[src/rtl/fifo_pkg.sv]
// Shared definitions for the async FIFO: default geometry, pointer type and Gray encoding.
// Both clock domains import this so pointer widths stay in lockstep.
package fifo_pkg;

    localparam int DEF_ADDR_WIDTH  = 4;
    localparam int DEF_SYNC_STAGES = 2;
    localparam int PTR_W           = DEF_ADDR_WIDTH + 1;

    typedef logic [PTR_W-1:0] ptr_t;

    function automatic ptr_t bin2gray(input ptr_t bin);
        return bin ^ (bin >> 1);
    endfunction

endpackage

[src/rtl/gray2bin.sv]
// Combinational Gray-to-binary converter for a synchronised FIFO pointer.
// Each binary bit is the XOR of all Gray bits at or above it.
module gray2bin #(
    parameter int WIDTH = 5
) (
    input  logic [WIDTH-1:0] gray,
    output logic [WIDTH-1:0] bin
);

    always_comb begin
        bin = '0;
        for (int i = 0; i < WIDTH; i++) begin
            bin[i] = ^(gray >> i);
        end
    end

endmodule

[src/rtl/fifo_rd_ptr_empty.sv]
// Read-domain pointer/flag controller: synchronises the Gray write pointer, advances the
// read pointer on accepted reads, and produces empty, occupancy, read-valid and underflow.
module fifo_rd_ptr_empty
    import fifo_pkg::*;
#(
    parameter int ADDR_WIDTH  = DEF_ADDR_WIDTH,
    parameter int SYNC_STAGES = DEF_SYNC_STAGES
) (
    input  logic                  clk,
    input  logic                  rst,
    input  logic                  rd_en,
    input  logic [ADDR_WIDTH:0]   wptr_gray_async,
    output logic [ADDR_WIDTH-1:0] rd_addr,
    output logic [ADDR_WIDTH:0]   rptr_gray,
    output logic                  empty,
    output logic                  rd_valid,
    output logic [ADDR_WIDTH:0]   rd_count,
    output logic                  underflow
);

    localparam int PW = ADDR_WIDTH + 1;

    (* ASYNC_REG = "TRUE" *) logic [PW-1:0] wq_q [SYNC_STAGES];
    logic [PW-1:0] wq_d [SYNC_STAGES];
    logic [PW-1:0] wq_sync;
    logic [PW-1:0] wbin_sync;

    logic [PW-1:0] rbin_q, rbin_d;
    logic [PW-1:0] rgray_q, rgray_d;
    logic [PW-1:0] rd_count_q, rd_count_d;
    logic          empty_q, empty_d;
    logic          rd_valid_q, rd_valid_d;
    logic          underflow_q, underflow_d;
    logic          accept;

    // Only registered Gray values enter the chain, so at most one bit can be in flight.
    always_comb begin
        for (int k = 0; k < SYNC_STAGES; k++) begin
            wq_d[k] = (k == 0) ? wptr_gray_async : wq_q[(k == 0) ? 0 : k - 1];
        end
    end

    for (genvar k = 0; k < SYNC_STAGES; k++) begin : g_sync
        always_ff @(posedge clk) begin
            if (rst) begin
                wq_q[k] <= '0;
            end else begin
                wq_q[k] <= wq_d[k];
            end
        end
    end

    assign wq_sync = wq_q[SYNC_STAGES-1];

    gray2bin #(
        .WIDTH (PW)
    ) u_gray2bin (
        .gray (wq_sync),
        .bin  (wbin_sync)
    );

    // Flags are computed from the post-read pointer so the last read sets empty on the same edge.
    always_comb begin
        accept      = rd_en & ~empty_q;
        rbin_d      = rbin_q + {{(PW-1){1'b0}}, accept};
        rgray_d     = rbin_d ^ (rbin_d >> 1);
        empty_d     = (rgray_d == wq_sync);
        rd_count_d  = wbin_sync - rbin_d;
        rd_valid_d  = accept;
        underflow_d = rd_en & empty_q;
    end

    always_ff @(posedge clk) begin
        if (rst) begin
            rbin_q      <= '0;
            rgray_q     <= '0;
            rd_count_q  <= '0;
            empty_q     <= 1'b1;
            rd_valid_q  <= 1'b0;
            underflow_q <= 1'b0;
        end else begin
            rbin_q      <= rbin_d;
            rgray_q     <= rgray_d;
            rd_count_q  <= rd_count_d;
            empty_q     <= empty_d;
            rd_valid_q  <= rd_valid_d;
            underflow_q <= underflow_d;
        end
    end

    assign rd_addr   = rbin_q[ADDR_WIDTH-1:0];
    assign rptr_gray = rgray_q;
    assign empty     = empty_q;
    assign rd_valid  = rd_valid_q;
    assign rd_count  = rd_count_q;
    assign underflow = underflow_q;

endmodule

[config.mk]
export PLATFORM = ihp-sg13g2
export DESIGN_NAME = fifo_rd_ptr_empty
export DESIGN_NICKNAME = d
export VERILOG_FILES = /design/src/rtl/fifo_pkg.sv /design/src/rtl/gray2bin.sv /design/src/rtl/fifo_rd_ptr_empty.sv
export SDC_FILE = /design/constraint.sdc
export NUM_CORES = 1
export LEC_CHECK = 0
export ABC_CLOCK_PERIOD_IN_PS = 1300
export BUFFER_PORTS_ARGS = -buffer_cell sg13g2_buf_2
export CORE_MARGIN = 20
export CORE_UTILIZATION = 23
export CTS_BUF_LIST = sg13g2_buf_4 sg13g2_buf_8
export DETAILED_ROUTE_END_ITERATION = 12
export GPL_ROUTABILITY_DRIVEN = 0
export GPL_TIMING_DRIVEN = 0
export MAX_ROUTING_LAYER = Metal4
export PLACE_DENSITY = 0.51
export SYNTH_ARGS = -nofsm -noshare
export SYNTH_HDL_FRONTEND = slang
export SYNTH_SLANG_ARGS = --single-unit
[constraint.sdc]
create_clock -name clk -period 1.3 [get_ports clk]
set_input_delay 0.065 -clock clk [delete_from_list [all_inputs] [get_ports clk]]
set_output_delay 0.065 -clock clk [all_outputs]
set_load 0.02 [all_outputs]
==> results by group, run 1 <==
Worst setup path
  – Worst path most repeated cell: o21ai_1
  – Buf/Inv on CP: 2
  – Reg2reg path depth: 9
  – Worst Path Arrival: 1500 ps
  – CP max FO: 4
  – CP delay by family, top: simple AND/OR/NAND/NOR gates
  – R2r startpoint: empty$_SDFF_PP1_
  – Critical-path cell list: nand3b_1 -> buf_4 -> or2_2 -> a22oi_1 -> o21ai_1 -> buf_1 -> o21ai_1 -> and4_1 -> mux2_1
  – Crit-path slowest cell: dfrbpq_2
  – Crit-path max cell delay: 200 ps
  – Critical path depth: 9
  – R2r setup slk: -120 ps
  – Req. time, crit path: roughly 1400 ps
  – Critical R2R Capture: rd_count[4]$_SDFF_PP0_
  – Startpoint Class: flip-flop
  – Kind of end point of the critical path: flip-flop
  – Crit Path Category: flip-flop to flip-flop

Layout
  – Fill count: 782
  – Commonest non-fill, non-tap cells in the layout: buf_1 (48), buf_2 (33), tiehi (27)
  – Most common cell after layout, fill and taps aside: buf_1
  – Post-route insts no fill: roughly 280
  – Share of layout cells above drive strength 1: 0.2007
  – Area growth from synthesis to layout: 37.21%
  – Antenna cells: 0
  – Layout Nets: 291

Power
  – Logic pwr share: 0.160
  – Cell-internal power: 1.473 mW
  – IR drop worst, VDD: 0.004541 V
  – PwrDens: 480.5 nW/um^2
  – LEAKAGE: 495.8 nW
  – Switching part of the total: 0.1819
  – Clk pwr share: 0.179
  – Reg power frac: 0.661
  – Final total power: 1.800 mW
  – Sw power: 0.3275 mW

Route
  – DR WL/cell: 18.39 microns
  – WL Metal4: 173 microns
  – Vias: 1403
  – DRC viols: 0
  – Post-DRT Antenna Nets: 0
  – Top Layer Used: Metal4
  – Via-to-Cell Ratio: 4.940
  – WL Metal2: 2.896 mm
  – Drt total wl: ~5.2 mm
  – WL Metal3: 2.152 mm
  – First DRT Iteration DRCs: 32
  – Detailed Routing Iterations Pass 1: 4

Synthesis
  – Synth Instances: 171
  – Synthesized flop and latch total: 27
  – Top cells by area, synth: dfrbpq_1 (48%), nor2_1 (6.1%), xnor2_1 (5.8%), o21ai_1 (5.0%), nor2b_1 (4.7%)
  – Largest area contributor in the netlist: dfrbpq_1
  – Most used DFF post-synth: dfrbpq_1
  – Post-synth top area share: 0.4844
  – Post-synthesis sequential area ratio: 0.4844
  – Synthesis warning total: 1
  – Synth cell types: 31
  – Syn avg cell area: 15.97 sq um
  – Cell Area, Synth: 2731 sq um

CTS
  – H-Tree Depth: 2
  – Worst-skew pair later-pin latency: 190 ps
  – CTS clk-pin slew, worst paths: 50 ps
  – Sink Count: 27
  – Max Root-Sink Buffers: 2
  – CTS Buf Count: 5
  – Root buffer cell: buf_4
  – CTS tree: built

Timing
  – Max-slew violations: 0
  – Clock skew: 7.112 ps
  – Worst Tran Pin Value: 226.2 ps
  – Hold_ws: 23.56 ps
  – Slew margin rel.: 0.9098
  – RSZ-0062 raised after global routing: yes
  – Final min period: 1417 ps
  – Hold Vio Cnt, Final: 0
  – Fmax: 0.7055 GHz
  – Max-fanout violation count: 0
  – Final setup violation count: 3
  – Final Cycle Share: 1.090
  – Setup TNS: -221.7 ps
  – Post-route worst setup slack: -117.4 ps

Global routing
  – Global-route usage over all layers: 0.04744
  – GRT overflow: 0
  – Global-route wire length before repair: 8.460 mm
  – Vias in the first global route: roughly 1400
  – Largest net degree at the start of global routing: 9
  – Antenna violations before repair: 0

Die
  – DIE HEIGHT: roughly 150 microns
  – Core ar.: 11480 sq um
  – I/O pins: 25
  – Row count: 28
  – Starting density of the core: 0.2378
  – Die W: 149.0 microns
  – Total die area: 22190 sq um
  – Tap cells: 0

Hold path
  – Origin of the worst min-delay path: wptr_gray_async[2]
  – Hold depth: 2
  – HP Class: input port to flip-flop
  – WHS Endpoint: wq_q[0][2]$_SDFF_PP0_

Flow run
  – Max cap viols: 0

Placement
  – DPL Wire Length: 3.554 mm
  – Placed Cells: 225
  – Port Buffers: 23

Run status
  – Failing checks: setup timing
  – Outcome: complete, but fails checks
==> flip-flops by register name (all words and copies together) (netlist names) <==
name / count
empty: 1
rbin_q: 5
underflow: 1
wq_q: 10
rptr_gray: 4
rd_valid: 1
rd_count: 5
==> worst register-to-register path: stages, from the launching register on <==
cell and delay (ps):
dfrbpq_2 200, nand3b_1 100, buf_4 100, or2_2 140, a22oi_1 80, o21ai_1 150, buf_1 120, o21ai_1 90
and4_1 180, mux2_1 160
==> cell families (layout without fill, tap and decap cells) <==
family                 after synthesis  after routing  share of synthesized area
AND/OR/NAND/NOR                     75             75                     0.2359
AO/OA/AOI/OAI                       30             30                     0.1083
flip-flops                          27             27                     0.4844
XOR/XNOR                            17             17                    0.09037
buffers and inverters               16            103                    0.04518
multiplexers                         5              5                    0.03322
other                                1             27                   0.002658
==> power by group through the flow <==
| stage | registers, mW | logic [mW] | clock network (mW) |
|---|---|---|---|
| after floorplan | 1.22 | 0.140 | 0 |
| after global placement | 1.21 | 0.220 | 0 |
| after detailed placement | 1.21 | 0.224 | 0 |
| after CTS | 1.19 | 0.270 | 0.345 |
| after global routing | 1.19 | 0.318 | 0.381 |
| final | 1.19 | 0.287 | 0.323 |
==> metrics by stage <==
stage	worst slack [ps]	utilization	instance area, sq um
5_1_grt	-215.3	0.3263	3747
6_report	-117.4	0.3263	3747
2_1_floorplan	-157.7	-	2921
4_1_cts	-99.67	0.3170	3640
3_5_place_dp	-338.5	0.2758	3166
3_3_place_gp	-314.2	0.2726	3130
==> per-layer routing <==
metal,GRT usage,vias up
Metal4,0,0
Metal1,-,790
Metal3,0.05209,33
Metal5,-,-
Metal2,0.08874,580
==> synth_stat cells, types with 2 or more instances <==
library cell / number
nand2b_1: 4
buf_4: 2
xor2_1: 6
dfrbpq_1: 27
buf_2: 2
a21oi_1: 8
a221oi_1: 2
a21o_1: 2
nand3_1: 3
a22oi_1: 3
mux2_1: 5
nor3_1: 8
nand2_1: 12
o21ai_1: 15
xnor2_1: 11
nor2_1: 23
buf_1: 5
inv_1: 6
nor2b_1: 14
and2_1: 2
==> cell type report <==
class                   instances  area [sq um]  share of cell area
tie cells                      27         196.0             0.05230
multi-input cells             127          1317              0.3516
inverters                       7         39.92             0.01065
plain buffers                   8         78.02             0.02082
repair buffers                 80         694.9              0.1855
flip-flops and latches         27          1332              0.3554
clock buffers                   5         72.58             0.01937
clock inverters                 3         16.33            0.004358
==> worst max path at each step <==
| stage | endpoint | slack [ps] | from |
|---|---|---|---|
| finish | rd_count[4]$_SDFF_PP0_ | -120 | empty$_SDFF_PP1_ |
| global route | rd_count[4]$_SDFF_PP0_ | -220 | empty$_SDFF_PP1_ |
| CTS | rd_count[4]$_SDFF_PP0_ | -100 | rbin_q[0]$_SDFF_PP0_ |
| detailed placement | rd_count[4]$_SDFF_PP0_ | -340 | rbin_q[1]$_SDFF_PP0_ |
| global placement | rd_count[4]$_SDFF_PP0_ | -310 | rbin_q[0]$_SDFF_PP0_ |
| floorplan | rd_count[4]$_SDFF_PP0_ | -160 | empty$_SDFF_PP1_ |
==> timing repair <==
item / 4_1_cts / 5_1_grt
setup endpoints to repair: 5 / 7
gates resized for setup: 12 / 11
endpoints found under the hold margin: 0 / 3
cloned: 0 / 0
setup buffers: 51 / 5
hold buffers: 0 / 3
pin swaps: 19 / 21
No activity file was read; power rests on OpenSTA's default activity.
==> inputs of run 2 (changes only) <==
CORE_UTILIZATION = 30   (was 23)
PLACE_DENSITY = 0.6   (was 0.51)
SKIP_LAST_GASP = 1   (was not set)
==> run 2 against run 1 <==
  * The run still ends with setup timing unresolved
  * Cell area fell by 0.77%
  * First-iteration DRC count grew to 2.5 times the previous value
  * Flip-flop and latch count unchanged
  * Setup slack worse by 24 ps
  * Non-clock buffer count down 4
  * Count of clock-buffer cells in the layout is the same
  * Sequential power about the same
  * Final cell count decreased by 1.4%
==> results by group, run 2 (synthesis results as in run 1) <==
Run status
  – Outcome: complete, but fails checks
  – Failing checks: setup timing

Timing
  – Fmax: 0.6938 GHz (-1.7%)
  – Slew margin rel.: 0.9118 (+0.001984)
  – Max-fanout violation count: 0 (unchanged)
  – Clock skew: 5.271 ps (-1.841 ps)
  – Setup TNS: -244.2 ps (-22.52 ps)
  – Worst Tran Pin Value: 221.3 ps (-4.973 ps)
  – Final Cycle Share: 1.109 (+0.01850)
  – Post-route worst setup slack: -141.4 ps (-24.05 ps)
  – RSZ-0062 raised after global routing: yes
  – Final min period: 1441 ps (+24.05 ps)
  – Max-slew violations: 0 (unchanged)
  – Hold Vio Cnt, Final: 0 (unchanged)
  – Final setup violation count: 4 (+1)

Global routing
  – Global-route usage over all layers: 0.05706 (+0.009625)
  – Antenna violations before repair: 0 (unchanged)
  – Global-route wire length before repair: 8.150 mm (-3.7%)
  – GRT overflow: 0 (unchanged)
  – Vias in the first global route: 1376 (-3.2%)
  – Largest net degree at the start of global routing: 9 (unchanged)

Die
  – DIE HEIGHT: 135.4 microns (-9.1%)
  – Row count: 24 (-14%)
  – Die W: 135.4 microns (-9.1%)
  – Starting density of the core: 0.3167 (+0.07888)
  – Core ar.: 8622 sq um (-25%)
  – Tap cells: 0 (unchanged)
  – Total die area: 18330 sq um (-17%)
  – I/O pins: 25 (unchanged)

Layout
  – Share of layout cells above drive strength 1: 0.1893 (-0.01142)
  – Most common cell after layout, fill and taps aside: buf_1
  – Post-route core utilization: 0.4312 (+0.1049)
  – Antenna cells: 0 (unchanged)
  – Fill count: 550 (-30%)
  – Commonest non-fill, non-tap cells in the layout: buf_1 (47), buf_2 (28), tiehi (27)
  – Most flops, register: wq_q
  – Area growth from synthesis to layout: 36.15%
  – Max FFs per register: 10 (unchanged)
  – Layout Nets: 287 (-1.4%)

Route
  – Vias: 1440 (+2.6%)
  – DR WL/cell: 18.84 microns (+2.4%)
  – Post-DRT Antenna Nets: 0 (unchanged)
  – Via-to-Cell Ratio: 5.143 (+4.1%)
  – Drt total wl: 5.274 mm (+1.0%)
  – DRC viols: 0 (unchanged)
  – First DRT Iteration DRCs: 81 (+150%)
  – Detailed Routing Iterations Pass 1: 4 (unchanged)

Worst setup path
  – Kind of end point of the critical path: flip-flop
  – Worst Path Arrival: 1520 ps (+20 ps)
  – Crit path from: wq_q[1][4]$_SDFF_PP0_
  – CP max FO: 4 (unchanged)
  – R2r setup slk: -140 ps (-20 ps)
  – R2r startpoint: wq_q[1][4]$_SDFF_PP0_
  – Reg2reg path depth: 8 (-1)
  – Startpoint Class: flip-flop
  – Crit Path Category: flip-flop to flip-flop
  – Critical R2R Capture: rd_count[4]$_SDFF_PP0_
  – Req. time, crit path: 1380 ps (about the same)
  – Worst setup endpoint: rd_count[4]$_SDFF_PP0_

Flow run
  – Max cap viols: 0 (unchanged)

Power
  – Final total power: 1.798 mW (-0.14%)
  – LEAKAGE: 321.0 nW (-35%)
  – IR drop worst, VDD: 0.004796 V (+5.6%)
  – Sw power: 0.3297 mW (+0.69%)
  – PwrDens: 483.6 nW/um^2 (+0.64%)
  – Cell-internal power: 1.468 mW (-0.31%)
  – Logic pwr share: 0.157 (-0.003)
  – Reg power frac: 0.664 (+0.003)
  – Clk pwr share: 0.179 (about the same)
  – Switching part of the total: 0.1834 (+0.001508)

Hold path
  – HP Class: input port to flip-flop

CTS
  – CTS tree: built
  – CTS clk-pin slew, worst paths: 50 ps (about the same)
  – Max Root-Sink Buffers: 2 (unchanged)
  – Worst-skew pair later-pin latency: 200 ps (about the same)
  – H-Tree Depth: 2 (unchanged)
  – Sink Count: 27 (unchanged)
  – CTS Buf Count: 5 (unchanged)
  – Root buffer cell: buf_4

Placement
  – DPL Wire Length: 3.411 mm (-4.0%)
  – Port Buffers: 23 (unchanged)
[run 2: through the flow]
step / hold slack [ps] / area (sq um) / setup WS [ps] / cells
after floorplan: 147.0 / 2921 / -157.7 / 197
after detailed placement: 207.5 / 3166 / -331.6 / 225
final: 14.08 / 3718 / -141.4 / 280
after global placement: 217.6 / 3130 / -303.5 / 220
after CTS: 2.111 / 3542 / -93.75 / 267
after global routing: 1.525 / 3718 / -201.2 / 280
[run 2: repair_timing]
item / 4_1_cts / 5_1_grt
pin swaps: 12 / 17
resized for setup: 10 / 10
hold buffers: 1 / 3
hold endpoints to repair: 1 / 3
setup buffers: 35 / 12
endpoints found under the setup margin: 5 / 7
[run 2: worst min path at each step]
stage	from	to	cells past startpoint	slack, ps
final	wptr_gray_async[0]	wq_q[0][0]$_SDFF_PP0_	2	10
after global routing	wptr_gray_async[0]	wq_q[0][0]$_SDFF_PP0_	2	2
after CTS	wptr_gray_async[0]	wq_q[0][0]$_SDFF_PP0_	2	2
after floorplan	rd_en	underflow$_SDFF_PP0_	2	150
after detailed placement	rst	rbin_q[1]$_SDFF_PP0_	2	210
after global placement	wptr_gray_async[1]	wq_q[0][1]$_SDFF_PP0_	2	220
[run 2: power groups by stage]
stage / Sequential [mW] / Clock [mW] / Combinational (mW)
after floorplan: 1.22 / 0 / 0.140
after global placement: 1.21 / 0 / 0.217
after detailed placement: 1.21 / 0 / 0.221
after CTS: 1.19 / 0.343 / 0.254
after global routing: 1.20 / 0.376 / 0.311
final: 1.19 / 0.323 / 0.281
[run 2: final cells by class]
cell class / instances / area [sq um] / share of cell area
repair buffers: 77 / 673.1 / 0.1811
tie cells: 27 / 196.0 / 0.05271
inverters: 7 / 39.92 / 0.01074
plain buffers: 7 / 68.95 / 0.01855
clock inverters: 3 / 16.33 / 0.004392
clock buffers: 5 / 72.58 / 0.01952
multi-input cells: 127 / 1319 / 0.3548
flip-flops and latches: 27 / 1332 / 0.3582
[run 2: critical path, stage by stage (launching register included)]
cell,delay [ps]
dfrbpq_2,190
xnor2_1,120
xor2_1,190
buf_1,120
nand4_1,110
o21ai_1,120
or4_1,140
and4_1,160
mux2_1,150
[run 2: per-layer routing]
layer   GRT usage  wire length, microns
Metal2     0.1049                  2745
Metal3    0.06266                  2163
Metal4   0.001831                   365
Metal5          -                     0
==> inputs of run 3 (changes only) <==
CORE_UTILIZATION = 38   (was 30)
CTS_BUF_LIST = not set   (was sg13g2_buf_4 sg13g2_buf_8)
PLACE_DENSITY = 0.71   (was 0.6)
==> run 3 against run 2 <==
  * The run still ends with setup timing unresolved
  * Clock power up 4%
  * Flip-flop and latch count unchanged
  * Cell area down 1.2%
  * Global-route usage up 0.68 points
  * Die area down 15%
==> results by group, run 3 (synthesis results as in run 1) <==
Run status
  – Outcome: complete, but fails checks
  – Failing checks: setup timing

Hold path
  – HP Class: input port to flip-flop
  – Hold depth: 2 (unchanged)
  – Origin of the worst min-delay path: wptr_gray_async[0]
  – WHS Endpoint: wq_q[0][0]$_SDFF_PP0_

Layout
  – Final Cell Area: 3674 sq um (-1.2%)
  – Layout Nets: 279 (-2.8%)
  – Most common cell after layout, fill and taps aside: buf_1
  – Share of layout cells above drive strength 1: 0.2022 (+0.01292)
  – Most flops, register: wq_q
  – Area growth from synthesis to layout: 34.55%
  – Commonest non-fill, non-tap cells in the layout: buf_1 (37), buf_2 (32), tiehi (27)
  – Register area: 1332 sq um (unchanged)
  – Antenna cells: 0 (unchanged)
  – Fill count: 373 (-32%)
  – Max FFs per register: 10 (unchanged)
  – Area occupied by multi-input gates: 1306 sq um (-0.96%)

Global routing
  – Largest net degree at the start of global routing: 9 (unchanged)
  – Antenna violations before repair: 0 (unchanged)
  – Global-route wire length before repair: 7.970 mm (-2.2%)
  – GRT overflow: 0 (unchanged)
  – Vias in the first global route: 1331 (-3.3%)
  – Global-route usage over all layers: 0.06388 (+0.006814)

CTS
  – CTS Buf Count: 5 (unchanged)
  – Max Root-Sink Buffers: 2 (unchanged)
  – CTS tree: built
  – Sink Count: 27 (unchanged)
  – Worst-skew pair later-pin latency: 200 ps (about the same)
  – Root buffer cell: buf_4
  – H-Tree Depth: 2 (unchanged)
  – CTS clk-pin slew, worst paths: 50 ps (about the same)

Worst setup path
  – Crit Path Category: flip-flop to flip-flop
  – Crit-path max cell delay: 200 ps (about the same)
  – Startpoint Class: flip-flop
  – R2r startpoint: empty$_SDFF_PP1_
  – Worst Path Arrival: 1510 ps (about the same)
  – Kind of end point of the critical path: flip-flop
  – CP max FO: 5 (+1)
  – Req. time, crit path: 1380 ps (about the same)
  – Reg2reg path depth: 9 (+1)
  – Critical-path cell list: nand2b_1 -> buf_2 -> buf_8 -> o21ai_1 -> nand4_1 -> o21ai_1 -> or3_1 -> and4_1 -> mux2_1
  – Crit-path slowest cell: dfrbpq_2
  – Critical R2R Capture: rd_count[4]$_SDFF_PP0_
  – Worst path most repeated cell: o21ai_1
  – R2r setup slk: -140 ps (about the same)

Timing
  – Fmax: 0.6968 GHz (+0.43%)
  – Clock skew: 5.476 ps (+0.2050 ps)
  – Slew margin rel.: 0.9238 (+0.01199)
  – Worst Tran Pin Value: 191.2 ps (-30.07 ps)
  – Final min period: 1435 ps (-6.223 ps)
  – Post-route worst setup slack: -135.2 ps (+6.223 ps)
  – Hold Vio Cnt, Final: 0 (unchanged)
  – Hold_ws: 16.73 ps (+2.653 ps)
  – Max-fanout violation count: 0 (unchanged)
  – RSZ-0062 raised after global routing: yes
  – Final Cycle Share: 1.104 (-0.004787)
  – Final setup violation count: 2 (-2)
  – Setup TNS: -232.6 ps (+11.56 ps)
  – Max-slew violations: 0 (unchanged)

Power
  – LEAKAGE: 210.4 nW (-34%)
  – IR drop worst, VDD: 0.006139 V (+28%)
  – PwrDens: 489.2 nW/um^2 (+1.2%)

Placement
  – Port Buffers: 23 (unchanged)
  – DPL Wire Length: 3.412 mm (about the same)
  – Placed inst area: 3166 sq um (unchanged)

Die
  – DIE HEIGHT: 124.8 microns (-7.9%)
  – Total die area: 15570 sq um (-15%)
  – Starting density of the core: 0.4072 (+0.09049)
  – Die W: 124.8 microns (-7.9%)
  – Core ar.: 6706 sq um (-22%)
  – Tap cells: 0 (unchanged)
  – Row count: 21 (-13%)
  – I/O pins: 25 (unchanged)

Flow run
  – Max cap viols: 0 (unchanged)

Route
  – DRC viols: 0 (unchanged)
  – Drt total wl: 5.063 mm (-4.0%)
  – Detailed Routing Iterations Pass 1: 4 (unchanged)
  – DR WL/cell: 18.61 microns (-1.2%)
  – Vias: 1380 (-4.2%)
  – Via-to-Cell Ratio: 5.074 (-1.3%)
  – Post-DRT Antenna Nets: 0 (unchanged)
  – First DRT Iteration DRCs: 56 (-31%)
run 3: changes by cell type in the layout (fill, tap and decap cells not counted):
cell,delta
dlygate4sd3_1,-1
buf_4,-1
nor2_1,+1
or2_2,-1
buf_2,+4
buf_8,+2
nor2_2,-1
nand2_2,+1
nand2b_1,+2
or2_1,+1
buf_1,-10
inv_1,-2
nand2b_2,-2
nand2_1,-1
run 3: what timing repair did:
item / CTS / global route
setup buffers: 32 / 10
gates cloned: 0 / 0
endpoints found under the setup margin: 5 / 6
hold endpoints to repair: 0 / 3
hold buffers: 0 / 3
resized for setup: 11 / 9
pin swaps: 13 / 12
run 3: stage by stage:
step / instances / utilization / power, mW / worst slack [ps]
finish: 272 / 0.5479 / 1.798 / -135.2
global route: 272 / 0.5479 / 1.867 / -259.8
CTS: 263 / 0.5254 / 1.794 / -118.5
detailed placement: 225 / 0.4721 / 1.428 / -347.5
global placement: 220 / 0.4667 / 1.421 / -296.6
floorplan: 197 / - / 1.364 / -157.7
run 3: worst max-delay path by stage:
stage | startpoint | end | slack [ps] | cells after the start
2_1_floorplan | empty$_SDFF_PP1_ | rd_count[4]$_SDFF_PP0_ | -160 | 8
3_3_place_gp | rbin_q[0]$_SDFF_PP0_ | rd_count[4]$_SDFF_PP0_ | -300 | 8
3_5_place_dp | rbin_q[1]$_SDFF_PP0_ | rd_count[4]$_SDFF_PP0_ | -350 | 9
4_1_cts | empty$_SDFF_PP1_ | rd_count[4]$_SDFF_PP0_ | -120 | 10
5_1_grt | empty$_SDFF_PP1_ | rd_count[4]$_SDFF_PP0_ | -260 | 9
6_report | empty$_SDFF_PP1_ | rd_count[4]$_SDFF_PP0_ | -140 | 9
run 3: where the power goes:
group / internal, mW / total (mW) / switching, mW
clock network: 0.162 / 0.335 / 0.173
logic: 0.134 / 0.272 / 0.138
registers: 1.18 / 1.19 / 0.0112
total: 1.47 / 1.80 / 0.323
run 3: per-layer routing:
layer / up-vias / share of wire / track usage / wire, microns
Metal1: 764 / - / - / -
Metal2: 581 / 0.56 / 0.1237 / 2852
Metal3: 35 / 0.40 / 0.06624 / 2017
Metal4: 0 / 0.038 / 0.0009031 / 192
Metal5: - / 0 / - / 0
run 3: worst max-delay path, delay by kind of cell, from the launching register on:
kind                   cells  cell delay (ps)
buffers and inverters      2              180
multiplexers               1              160
AO/OA/AOI/OAI              2              250
flip-flops                 1              200
AND/OR/NAND/NOR            4              540
run 3: area by class of cell:
class / count / area share
sequential: 27 / 0.3625
multi-input combinational: 127 / 0.3556
timing repair buffer: 69 / 0.1758
tie: 27 / 0.05333
clock buffer: 7 / 0.02370
buffer: 7 / 0.01679
inverter: 7 / 0.01086
clock inverter: 1 / 0.001481
